===== config.mk =====
export PLATFORM = asap7
export DESIGN_NAME = ex_forward_ctrl
export DESIGN_NICKNAME = d
export VERILOG_FILES = /design/src/rtl/ex_forward_ctrl.sv
export SDC_FILE = /design/constraint.sdc
export NUM_CORES = 1
export LEC_CHECK = 0
export BUFFER_PORTS_ARGS = -buffer_cell BUFx2_ASAP7_75t_R
export CAP_MARGIN = 15
export CORE_ASPECT_RATIO = 2
export CORE_MARGIN = 1.2
export CORE_UTILIZATION = 46
export CORNER = WC
export CTS_BUF_LIST = BUFx8_ASAP7_75t_R BUFx16f_ASAP7_75t_R
export DETAILED_ROUTE_END_ITERATION = 16
export PLACE_DENSITY_LB_ADDON = 0.25
export SLEW_MARGIN = 10
export SYNTH_ARGS = -nofsm -noshare
export SYNTH_HDL_FRONTEND = slang
export SYNTH_SLANG_ARGS = --single-unit

===== constraint.sdc =====
# times in ps, capacitances in fF
create_clock -name clk -period 488 [get_ports clk]
set_input_delay 48.8 -clock clk [delete_from_list [all_inputs] [get_ports clk]]
set_output_delay 48.8 -clock clk [all_outputs]
set_load 1 [all_outputs]

===== src/rtl/ex_forward_ctrl.sv =====
// EX-stage operand forwarding control: tracks in-flight destination tags, produces registered
// rs1/rs2 forwarding selects, load-use stall and redirect flush. Optional counters: HAZARD_PERF_EN.
module ex_forward_ctrl #(
  parameter int REG_AW = 5,
  parameter int FWD_W  = 2,
  parameter int CNT_W  = 32
) (
  input  logic              clk,
  input  logic              rst_n,
  input  logic              hold,
  input  logic [REG_AW-1:0] id_rs1_addr,
  input  logic [REG_AW-1:0] id_rs2_addr,
  input  logic [REG_AW-1:0] id_rd_addr,
  input  logic              id_use_rs1,
  input  logic              id_use_rs2,
  input  logic              id_reg_write,
  input  logic              id_mem_read,
  input  logic              ex_redirect,
  output logic [FWD_W-1:0]  fwd_rs1_sel,
  output logic [FWD_W-1:0]  fwd_rs2_sel,
  output logic              stall,
  output logic              flush,
  output logic [CNT_W-1:0]  stall_cnt,
  output logic [CNT_W-1:0]  flush_cnt
);

  localparam logic [FWD_W-1:0]  SEL_RF  = FWD_W'(2'b00);
  localparam logic [FWD_W-1:0]  SEL_MEM = FWD_W'(2'b01);
  localparam logic [FWD_W-1:0]  SEL_WB  = FWD_W'(2'b10);
  localparam logic [REG_AW-1:0] REG_X0  = {REG_AW{1'b0}};

  // A source matches a producer only when it is really read and really written (x0 never).
  function automatic logic src_match(input logic              use_bit,
                                     input logic [REG_AW-1:0] src,
                                     input logic [REG_AW-1:0] dst,
                                     input logic              wr);
    return use_bit & wr & (dst != REG_X0) & (src == dst);
  endfunction

  // The WB-stage tag is never consulted: a select is chosen when the consumer enters EX,
  // looking back only at EX and MEM, so the tag leaving MEM needs no storage here.
  logic [REG_AW-1:0] ex_rd_r, mem_rd_r;
  logic              ex_rw_r, mem_rw_r;
  logic              ex_mr_r;
  logic [FWD_W-1:0]  sel1_r, sel2_r;

  logic              load_hit_s;
  logic              stall_s;
  logic              flush_s;
  logic              bubble_s;
  logic [FWD_W-1:0]  sel1_nxt_s, sel2_nxt_s;

  // Hazard detection and next-select selection for the instruction now in ID.
  always_comb begin
    flush_s    = ex_redirect;
    load_hit_s = src_match(id_use_rs1, id_rs1_addr, ex_rd_r, ex_rw_r) |
                 src_match(id_use_rs2, id_rs2_addr, ex_rd_r, ex_rw_r);
    stall_s    = ~flush_s & ex_mr_r & load_hit_s;
    bubble_s   = stall_s | flush_s;
    sel1_nxt_s = SEL_RF;
    sel2_nxt_s = SEL_RF;
    if (bubble_s) begin
      sel1_nxt_s = SEL_RF;
      sel2_nxt_s = SEL_RF;
    end else begin
      if (src_match(id_use_rs1, id_rs1_addr, ex_rd_r, ex_rw_r)) begin
        sel1_nxt_s = SEL_MEM;
      end else if (src_match(id_use_rs1, id_rs1_addr, mem_rd_r, mem_rw_r)) begin
        sel1_nxt_s = SEL_WB;
      end else begin
        sel1_nxt_s = SEL_RF;
      end
      if (src_match(id_use_rs2, id_rs2_addr, ex_rd_r, ex_rw_r)) begin
        sel2_nxt_s = SEL_MEM;
      end else if (src_match(id_use_rs2, id_rs2_addr, mem_rd_r, mem_rw_r)) begin
        sel2_nxt_s = SEL_WB;
      end else begin
        sel2_nxt_s = SEL_RF;
      end
    end
  end

  // Shadow tag pipeline and select registers; hold freezes everything.
  always_ff @(posedge clk or negedge rst_n) begin
    if (!rst_n) begin
      ex_rd_r  <= REG_X0;
      ex_rw_r  <= 1'b0;
      ex_mr_r  <= 1'b0;
      mem_rd_r <= REG_X0;
      mem_rw_r <= 1'b0;
      sel1_r   <= SEL_RF;
      sel2_r   <= SEL_RF;
    end else if (!hold) begin
      mem_rd_r <= ex_rd_r;
      mem_rw_r <= ex_rw_r;
      if (bubble_s) begin
        ex_rd_r <= REG_X0;
        ex_rw_r <= 1'b0;
        ex_mr_r <= 1'b0;
      end else begin
        ex_rd_r <= id_rd_addr;
        ex_rw_r <= id_reg_write;
        ex_mr_r <= id_mem_read;
      end
      sel1_r <= sel1_nxt_s;
      sel2_r <= sel2_nxt_s;
    end
  end

`ifdef HAZARD_PERF_EN
  localparam logic [CNT_W-1:0] CNT_MAX = {CNT_W{1'b1}};
  logic [CNT_W-1:0] stall_cnt_r, flush_cnt_r;

  // Saturating hazard counters, frozen while hold is asserted.
  always_ff @(posedge clk or negedge rst_n) begin
    if (!rst_n) begin
      stall_cnt_r <= {CNT_W{1'b0}};
      flush_cnt_r <= {CNT_W{1'b0}};
    end else if (!hold) begin
      if (stall_s && (stall_cnt_r != CNT_MAX)) begin
        stall_cnt_r <= stall_cnt_r + {{(CNT_W-1){1'b0}}, 1'b1};
      end
      if (flush_s && (flush_cnt_r != CNT_MAX)) begin
        flush_cnt_r <= flush_cnt_r + {{(CNT_W-1){1'b0}}, 1'b1};
      end
    end
  end

  assign stall_cnt = stall_cnt_r;
  assign flush_cnt = flush_cnt_r;
`else
  assign stall_cnt = {CNT_W{1'b0}};
  assign flush_cnt = {CNT_W{1'b0}};
`endif

  assign fwd_rs1_sel = sel1_r;
  assign fwd_rs2_sel = sel2_r;
  assign stall       = stall_s;
  assign flush       = flush_s;

endmodule


==> flow_summary.ini, run 1 <==
[status]
status = complete, but fails checks
failed_checks = hold timing, setup timing

[synthesis]
synthArstFlopShare = 1.00
synth_warnings = 1
synth_area_leaders = DFFASRHQNx1 (32%), BUFx2 (25%), XNOR2x2 (8.0%), XOR2x2 (8.0%), AO32x1 (5.2%)
yosysUniqueCellTypes = 19
syn-instance-count = 168
syn_avg_cell_area_um2 = 0.120
ys.flop_type = DFFASRHQNx1
synth_common_cells = BUFx2 (68), DFFASRHQNx1 (17), INVx1 (14)
synth.most_common_cell = BUFx2
netlist_area_um2 = 20.1
yosysTopAreaCellShare = 0.321
synth_seq_cells = 17
ys_seq_area_frac = 0.321
synth.largest_area_cell = DFFASRHQNx1

[worst_setup_path]
worstSetupStartpointType = register
critPathSlowestCell = DFFASRHQNx1
slowest_delay_ps = 108
regToRegSetupSlack_ps = 33
cp.arrival_ps = 466
crit_required_ps = 439
crit_fanout = 4
crit_type = reg -> out
crit_chain = XNOR2x2, OR4x1, OR5x1, AO21x2, NOR2x1, BUFx3
endpoint_kind = primary output

[power_and_ir_drop]
peakVddDrop_uv = 1820
swShare = 0.305
clkPwrFrac = 0.344
p_int_w = 0.0000542
power_density_nw_per_um2 = 3410
p_leak_nw = 174
p_switching_w = 0.0000238
p_seq_frac = 0.367
combinationalPowerShare = 0.289

[worst_hold_path]
holdCritPathClass = in -> async

[die]
fp.coreArea_um2 = 42.1
fp-row-count = 34
die_area_um2 = 83.1
start_util = 0.477
ios = 93
die_h_um = 11.7
die_w_um = 7.07

[final_layout]
antenna-diode-count = 0
multi_input_area_um2 = 7.30
syn2layout_area_growth_pct = 14.2
regArea_um2 = 6.44
fillers = 248
layout.nets = 233
drive_gt1_frac = 0.306
final_cells = 277

[timing]
min_period_ps = 515
layout_setup_ws_ps = -27.0
relSlewSlack = 0.565
final.period_utilization = 1.06
drv_slew = 0
fin_skew_ps = 2.00
setup_viol = 1
hold_viol = 4
tns_ps = -27.0
worst_slew_pin_slew_ps = 139
rsz0062_at_grt = yes
fmax_mhz = 1940
hold_slack_ps = -0.234

[route]
num_vias = 1307
wl_m4_um = 38
m2_length_um = 126
wire_per_inst_um = 1.45
first_pass_iters = 2
route.m3.wl_um = 167
via_per_inst = 4.72
drtIter0Drc = 13
route.detailed.drc = 0
ant_nets = 0
routed_wirelength_um = 402

[place]
gp_congestion = 0.474
dp_hpwl_um = 337
dp_cells = 268
port_buffers = 28

[clocking]
clkSinkCount = 17
cts-root-buf = BUFx8
path_clk_slew_ps = 20
cts_tree = built
clk_latency_ps = 62
htree_levels = 1
clock_path_buffers = 2
cts-buffers-inserted = 3

[global_routing]
grt_pass1_vias = 1240
gr-total-overflow = 0
grt_start_max_net_pins = 25
grt_pass1_wl_um = 593
track_usage = 0.0561

[run]
max-cap-violations = 0
[layout make-up]
class,instances,area share
inverter,14,0.0267
clock inverter,1,0.00190
timing repair buffer,34,0.109
multi-input combinational,59,0.318
clock buffer,3,0.0229
tie,81,0.154
sequential,17,0.281
tap,68,0.0863
[cells by family after synthesis]
logic type	synth area share
other	0.00435
AND/OR/NAND/NOR	0.102
AO/OA/AOI/OAI	0.102
flip-flops	0.321
XOR/XNOR	0.160
buffers and inverters	0.312
[placed cells by master (no fill, tap or decap), drive strengths merged]
master	n
XOR2	10
XNOR2	10
TIELO	64
OR4	2
BUF	37
OR5	2
OR3	1
INV	15
OA21	6
AND5	2
OAI22	2
AND4	4
NOR2	3
DFFASRHQN	17
AO32	9
AO21	1
NAND2	7
TIEHI	17
[flip-flops by register name (all words and copies together), names as in the netlist]
name / cells
ex_rd_r: 5
mem_rw_r: 1
fwd_rs2_sel: 2
ex_mr_r: 1
ex_rw_r: 1
mem_rd_r: 5
fwd_rs1_sel: 2
[layer usage]
layer / track usage / vias up / part of all wire
M3: 0.0978 / 136 / 0.42
M1: - / 475 / -
M2: 0.105 / 623 / 0.31
M6: 0 / 0 / 0
M7: 0 / - / 0
M5: 0.0538 / 0 / 0.17
M4: 0.0241 / 73 / 0.095
[power by group through the flow]
stage / clock network, W / logic [W] / registers (W)
3_5_place_dp: 0 / 0.0000215 / 0.0000292
3_3_place_gp: 0 / 0.0000215 / 0.0000291
2_1_floorplan: 0 / 0.0000252 / 0.0000285
4_1_cts: 0.0000270 / 0.0000219 / 0.0000287
6_report: 0.0000269 / 0.0000226 / 0.0000287
5_1_grt: 0.0000281 / 0.0000240 / 0.0000289
[critical path, delay by kind of cell, from the launching register on]
kind	cells	cell delay, ps
compound gates	1	49
xor+xnor	1	65
buf+inv	1	27
simple gates	3	155
flops	1	108
[repair_timing]
action | 4_1_cts | 5_1_grt
hold buffers | 0 | 0
hold endpoints to repair | 0 | 0
endpoints found under the setup margin | 1 | 1
gates cloned | 0 | 0
setup buffers | 3 | 2
pin swaps | 7 | 2
resized for setup | 1 | 0
[worst paths after layout]
path | from | endpoint | depth (start not counted)
worst max-delay path | ex_rd_r[4] | stall | 6
min in group clk | id_rd_addr[2] | ex_rd_r[2] | 2
max in group asynchronous | rst_n | mem_rd_r[0] | 1
worst max register to register | ex_rd_r[4] | ex_rd_r[0] | 6
worst min register to register | fwd_rs2_sel[0] | fwd_rs2_sel[0] | 1
worst min-delay path | rst_n | mem_rd_r[2] | 1
[stage by stage]
stage | instance area [µm²] | setup slack [ps] | total power (W) | utilization
2_1_floorplan | 23.6 | 49.6 | 0.0000537 | -
3_3_place_gp | 22.0 | 27.9 | 0.0000506 | 0.522
3_5_place_dp | 22.0 | 28.0 | 0.0000507 | 0.522
4_1_cts | 22.8 | -24.4 | 0.0000776 | 0.542
5_1_grt | 23.0 | -41.0 | 0.0000810 | 0.545
6_report | 23.0 | -27.0 | 0.0000782 | 0.545
No activity file was read; power rests on OpenSTA's default activity.
==> run 2, diff against run 1 <==
- CORE_UTILIZATION: 46 -> 49
- PLACE_DENSITY: unset -> 0.87
- PLACE_DENSITY_LB_ADDON: 0.25 -> unset
- clock period: 488 -> 630 ps (I/O delays scaled with it)
==> run 2 against run 1 <==
  * The run now ends clean
  * Register-to-register slack improved by 150 ps
  * Cell area fell by 2.5%
  * Total power fell by 24%
  * Core utilization rose by 3.3 points
  * Hold slack improved by 13 ps
  * First-iteration DRC count rose by 140%
  * Non-clock buffer count fell by 6
  * Clock power fell by 24%
  * Combinational power fell by 24%
==> flow_summary.ini, run 2 (synthesized netlist as in run 1, its figures left out) <==
[die]
fp-row-count = 32
die_w_um = 6.93
fp.coreArea_um2 = 38.7
die_area_um2 = 79.4
start_util = 0.519
die_h_um = 11.5
ios = 93

[route]
first_pass_iters = 2
routed_wirelength_um = 388
route.detailed.drc = 0
wl_m4_um = 59
num_vias = 1223
wire_per_inst_um = 1.45
drtIter0Drc = 31
via_per_inst = 4.58
m2_length_um = 109
ant_nets = 0
route.m3.wl_um = 185

[timing]
fin_skew_ps = 2.23
tns_ps = 0
final.period_utilization = 0.886
setup_viol = 0
min_period_ps = 558
drv_slew = 0
worst_slew_pin_slew_ps = 134
hold_slack_ps = 12.8
hold_viol = 0
rsz0062_at_grt = no
fmax_mhz = 1790
relSlewSlack = 0.581
layout_setup_ws_ps = 71.9

[clocking]
cts_hold_buf = 0
cts-buffers-inserted = 3
cts_resized = 0
cts_tree = built
path_clk_slew_ps = 19
cts-root-buf = BUFx8
post-cts-setup-buffers = 0
clk_latency_ps = 61
htree_levels = 1
clkSinkCount = 17
clock_path_buffers = 2

[global_routing]
track_usage = 0.0598
grt_pass1_wl_um = 606
gr-total-overflow = 0
grt_start_max_net_pins = 25
grt_pass1_vias = 1402

[worst_hold_path]
holdCritPathClass = in -> async

[final_layout]
drive_gt1_frac = 0.286
layout_common_cells = TIELOx1 (64), BUFx2 (28), DFFASRHQNx1 (17), TIEHIx1 (17), INVx1 (15)
largestRegisters = ex_rd_r (5), mem_rd_r (5)
final_cells = 267
syn2layout_area_growth_pct = 11.3
regArea_um2 = 6.44
layout.nets = 227
antenna-diode-count = 0
multi_input_area_um2 = 7.30
final_util = 0.578
fillers = 221
final_common_cell = TIELOx1

[worst_setup_path]
crit_type = reg -> out
crit_fanout = 10
endpoint_kind = primary output
worstSetupStartpointType = register
cp.arrival_ps = 495
crit_required_ps = 567

[place]
dp_cells = 263
port_buffers = 28
gp_congestion = 0.466
dp_hpwl_um = 349
dp_slack_ps = 139

[power_and_ir_drop]
peakVddDrop_uv = 965
p_leak_nw = 164
power_density_nw_per_um2 = 2670

[status]
status = completed

[run]
max-cap-violations = 0
run 2: report_power, final:
| part | internal (W) | switching, W |
|---|---|---|
| logic | 0.00000910 | 0.00000800 |
| registers | 0.0000197 | 0.00000240 |
| clock network | 0.0000129 | 0.00000747 |
run 2: worst paths after layout:
kind / startpoint / slack, ps / depth (start not counted) / endpoint
min: rst_n / 13 / 1 / mem_rd_r[2]
min in group clk: id_reg_write / 35 / 2 / ex_rw_r
min reg2reg: fwd_rs2_sel[0] / 84 / 1 / fwd_rs2_sel[0]
max reg2reg: ex_rd_r[3] / 187 / 5 / ex_rd_r[3]
max in group asynchronous: rst_n / 588 / 1 / fwd_rs1_sel[1]
max: ex_rd_r[3] / 72 / 6 / stall
run 2: routing by layer:
metal  part of all wire  track usage
M2                 0.28       0.0933
M3                 0.48        0.121
M4                 0.15       0.0418
M5                0.088       0.0384
M6                    0            0
M7                    0            0
run 2: critical path, stage by stage, from the launching register on:
cell	delay, ps
DFFASRHQNx1	108
XNOR2x2	68
OR4x1	58
OR5x1	85
AO21x2	64
NOR2x1	19
BUFx2	30
run 2: area by class of cell:
class	instances	area share
multi-input combinational	59	0.326
tie	81	0.158
tap	64	0.0834
inverter	14	0.0274
sequential	17	0.288
clock inverter	1	0.00195
timing repair buffer	28	0.0912
clock buffer	3	0.0235
run 2: through the flow:
stage | total power (W) | cell area [µm²]
after detailed placement | 0.0000394 | 21.8
after CTS | 0.0000597 | 22.4
after global routing | 0.0000622 | 22.4
after global placement | 0.0000392 | 21.8
final | 0.0000597 | 22.4
after floorplan | 0.0000417 | 23.6
==> run 3, diff against run 2 <==
- CTS_BUF_LIST: BUFx8_ASAP7_75t_R BUFx16f_ASAP7_75t_R -> unset
==> run 3 against run 2 <==
  * Total power decreased by 14%
  * Core utilization decreased by 0.72 points
  * Maximum frequency decreased by 1.5%
  * Sequential share of layout area increased by 0.36 points
  * Largest cell class unchanged
  * Sequential power about the same
  * Critical path type unchanged
  * Global-route usage about the same
  * Die area unchanged
  * Wire length increased by 1.3%
  * Cell count unchanged
==> flow_summary.ini, run 3 (synthesized netlist as in run 1, its figures left out) <==
[place]
dp_hpwl_um = 349
port_buffers = 28
gp_congestion = 0.466

[clocking]
cts_hold_buf = 0
clock_path_buffers = 2
clkSinkCount = 17
path_clk_slew_ps = 42
cts_resized = 0
post-cts-setup-buffers = 0
clk_latency_ps = 64
cts-buffers-inserted = 3
cts-root-buf = BUFx2
htree_levels = 1
cts_tree = built

[global_routing]
track_usage = 0.0601
grt_pass1_vias = 1403
grt_pass1_wl_um = 612
gr-total-overflow = 0
grt_start_max_net_pins = 25

[timing]
min_period_ps = 567
drv_slew = 0
hold_viol = 0
worst_slew_pin_slew_ps = 136
rsz0062_at_grt = no
tns_ps = 0
fin_skew_ps = 6.22
relSlewSlack = 0.576
setup_viol = 0
fmax_mhz = 1760
final.period_utilization = 0.899

[run]
max-cap-violations = 0

[power_and_ir_drop]
power_density_nw_per_um2 = 2330
peakVddDrop_uv = 789
p_leak_nw = 158

[worst_setup_path]
crit_family = simple AND/OR/NAND/NOR gates
crit_required_ps = 567
crit_fanout = 10
regToRegSetupSlack_ps = 184
critPathSlowestCell = DFFASRHQNx1
worstSetupStartpointType = register
endpoint_kind = primary output
slowest_delay_ps = 116
cp.arrival_ps = 504
crit_type = reg -> out
critPathBufInv = 1
crit_chain = XNOR2x2, OR4x1, OR5x1, AO21x2, NOR2x1, BUFx2

[die]
fp-row-count = 32
die_w_um = 6.93
start_util = 0.519
die_area_um2 = 79.4
fp.coreArea_um2 = 38.7
ios = 93
die_h_um = 11.5

[route]
drtIter0Drc = 29
routed_wirelength_um = 393
route.detailed.drc = 0
first_pass_iters = 2
wire_per_inst_um = 1.47
num_vias = 1239
via_per_inst = 4.64
ant_nets = 0

[final_layout]
layout.nets = 227
fillers = 223
syn2layout_area_growth_pct = 9.93
drive_gt1_frac = 0.291
final_common_cell = TIELOx1
final_util = 0.571
layout_common_cells = TIELOx1 (64), BUFx2 (32), DFFASRHQNx1 (17), TIEHIx1 (17), INVx1 (14)
antenna-diode-count = 0
largestRegisters = ex_rd_r (5), mem_rd_r (5)

[status]
status = completed

[worst_hold_path]
holdCritPathClass = in -> async
==> run 3: power by group <==
group / total, W / switching, W / internal [W] / leakage (nW)
Sequential: 0.0000220 / 0.00000240 / 0.0000196 / 36.5
Clock: 0.0000122 / 0.00000713 / 0.00000502 / 3.77
Combinational: 0.0000173 / 0.00000803 / 0.00000910 / 117
Total: 0.0000514 / 0.0000176 / 0.0000337 / 158
==> run 3: per-stage QoR <==
stage	hold slack (ps)	total power [W]	cells	setup WS, ps	instance area, µm²
global placement	83.9	0.0000392	263	144	21.8
global route	3.47	0.0000538	267	46.4	22.1
floorplan	34.8	0.0000417	247	192	23.6
CTS	4.15	0.0000513	267	59.3	22.1
finish	4.14	0.0000514	267	63.3	22.1
detailed placement	84.7	0.0000394	263	139	21.8
==> run 3: layout make-up <==
class                   instances  area (µm²)  share of cell area
clock buffers                   4       0.292              0.0132
inverters                      14       0.612              0.0277
multi-input cells              59        7.30               0.330
flip-flops and latches         17        6.44               0.292
well taps                      64        1.87              0.0844
tie cells                      81        3.54               0.160
repair buffers                 28        2.04              0.0923
==> run 3: path summary, 6_finish.rpt <==
kind,start,end,cells after the start
setup / recovery,ex_rd_r[3],stall,6
hold / removal,rst_n,mem_rd_r[2],1
setup reg to reg,ex_rd_r[3],fwd_rs2_sel[1],5
hold reg to reg,fwd_rs2_sel[0],fwd_rs2_sel[0],1
max in group asynchronous,rst_n,ex_rd_r[0],1
min in group clk,id_reg_write,ex_rw_r,2
==> run 3: layer usage <==
layer	vias to the layer above	wire, µm	track usage
M4	32	61	0.0402
M1	463	-	-
M3	131	187	0.121
M6	0	0	0
M2	613	110	0.0956
M7	-	0	0
M5	0	33	0.0384
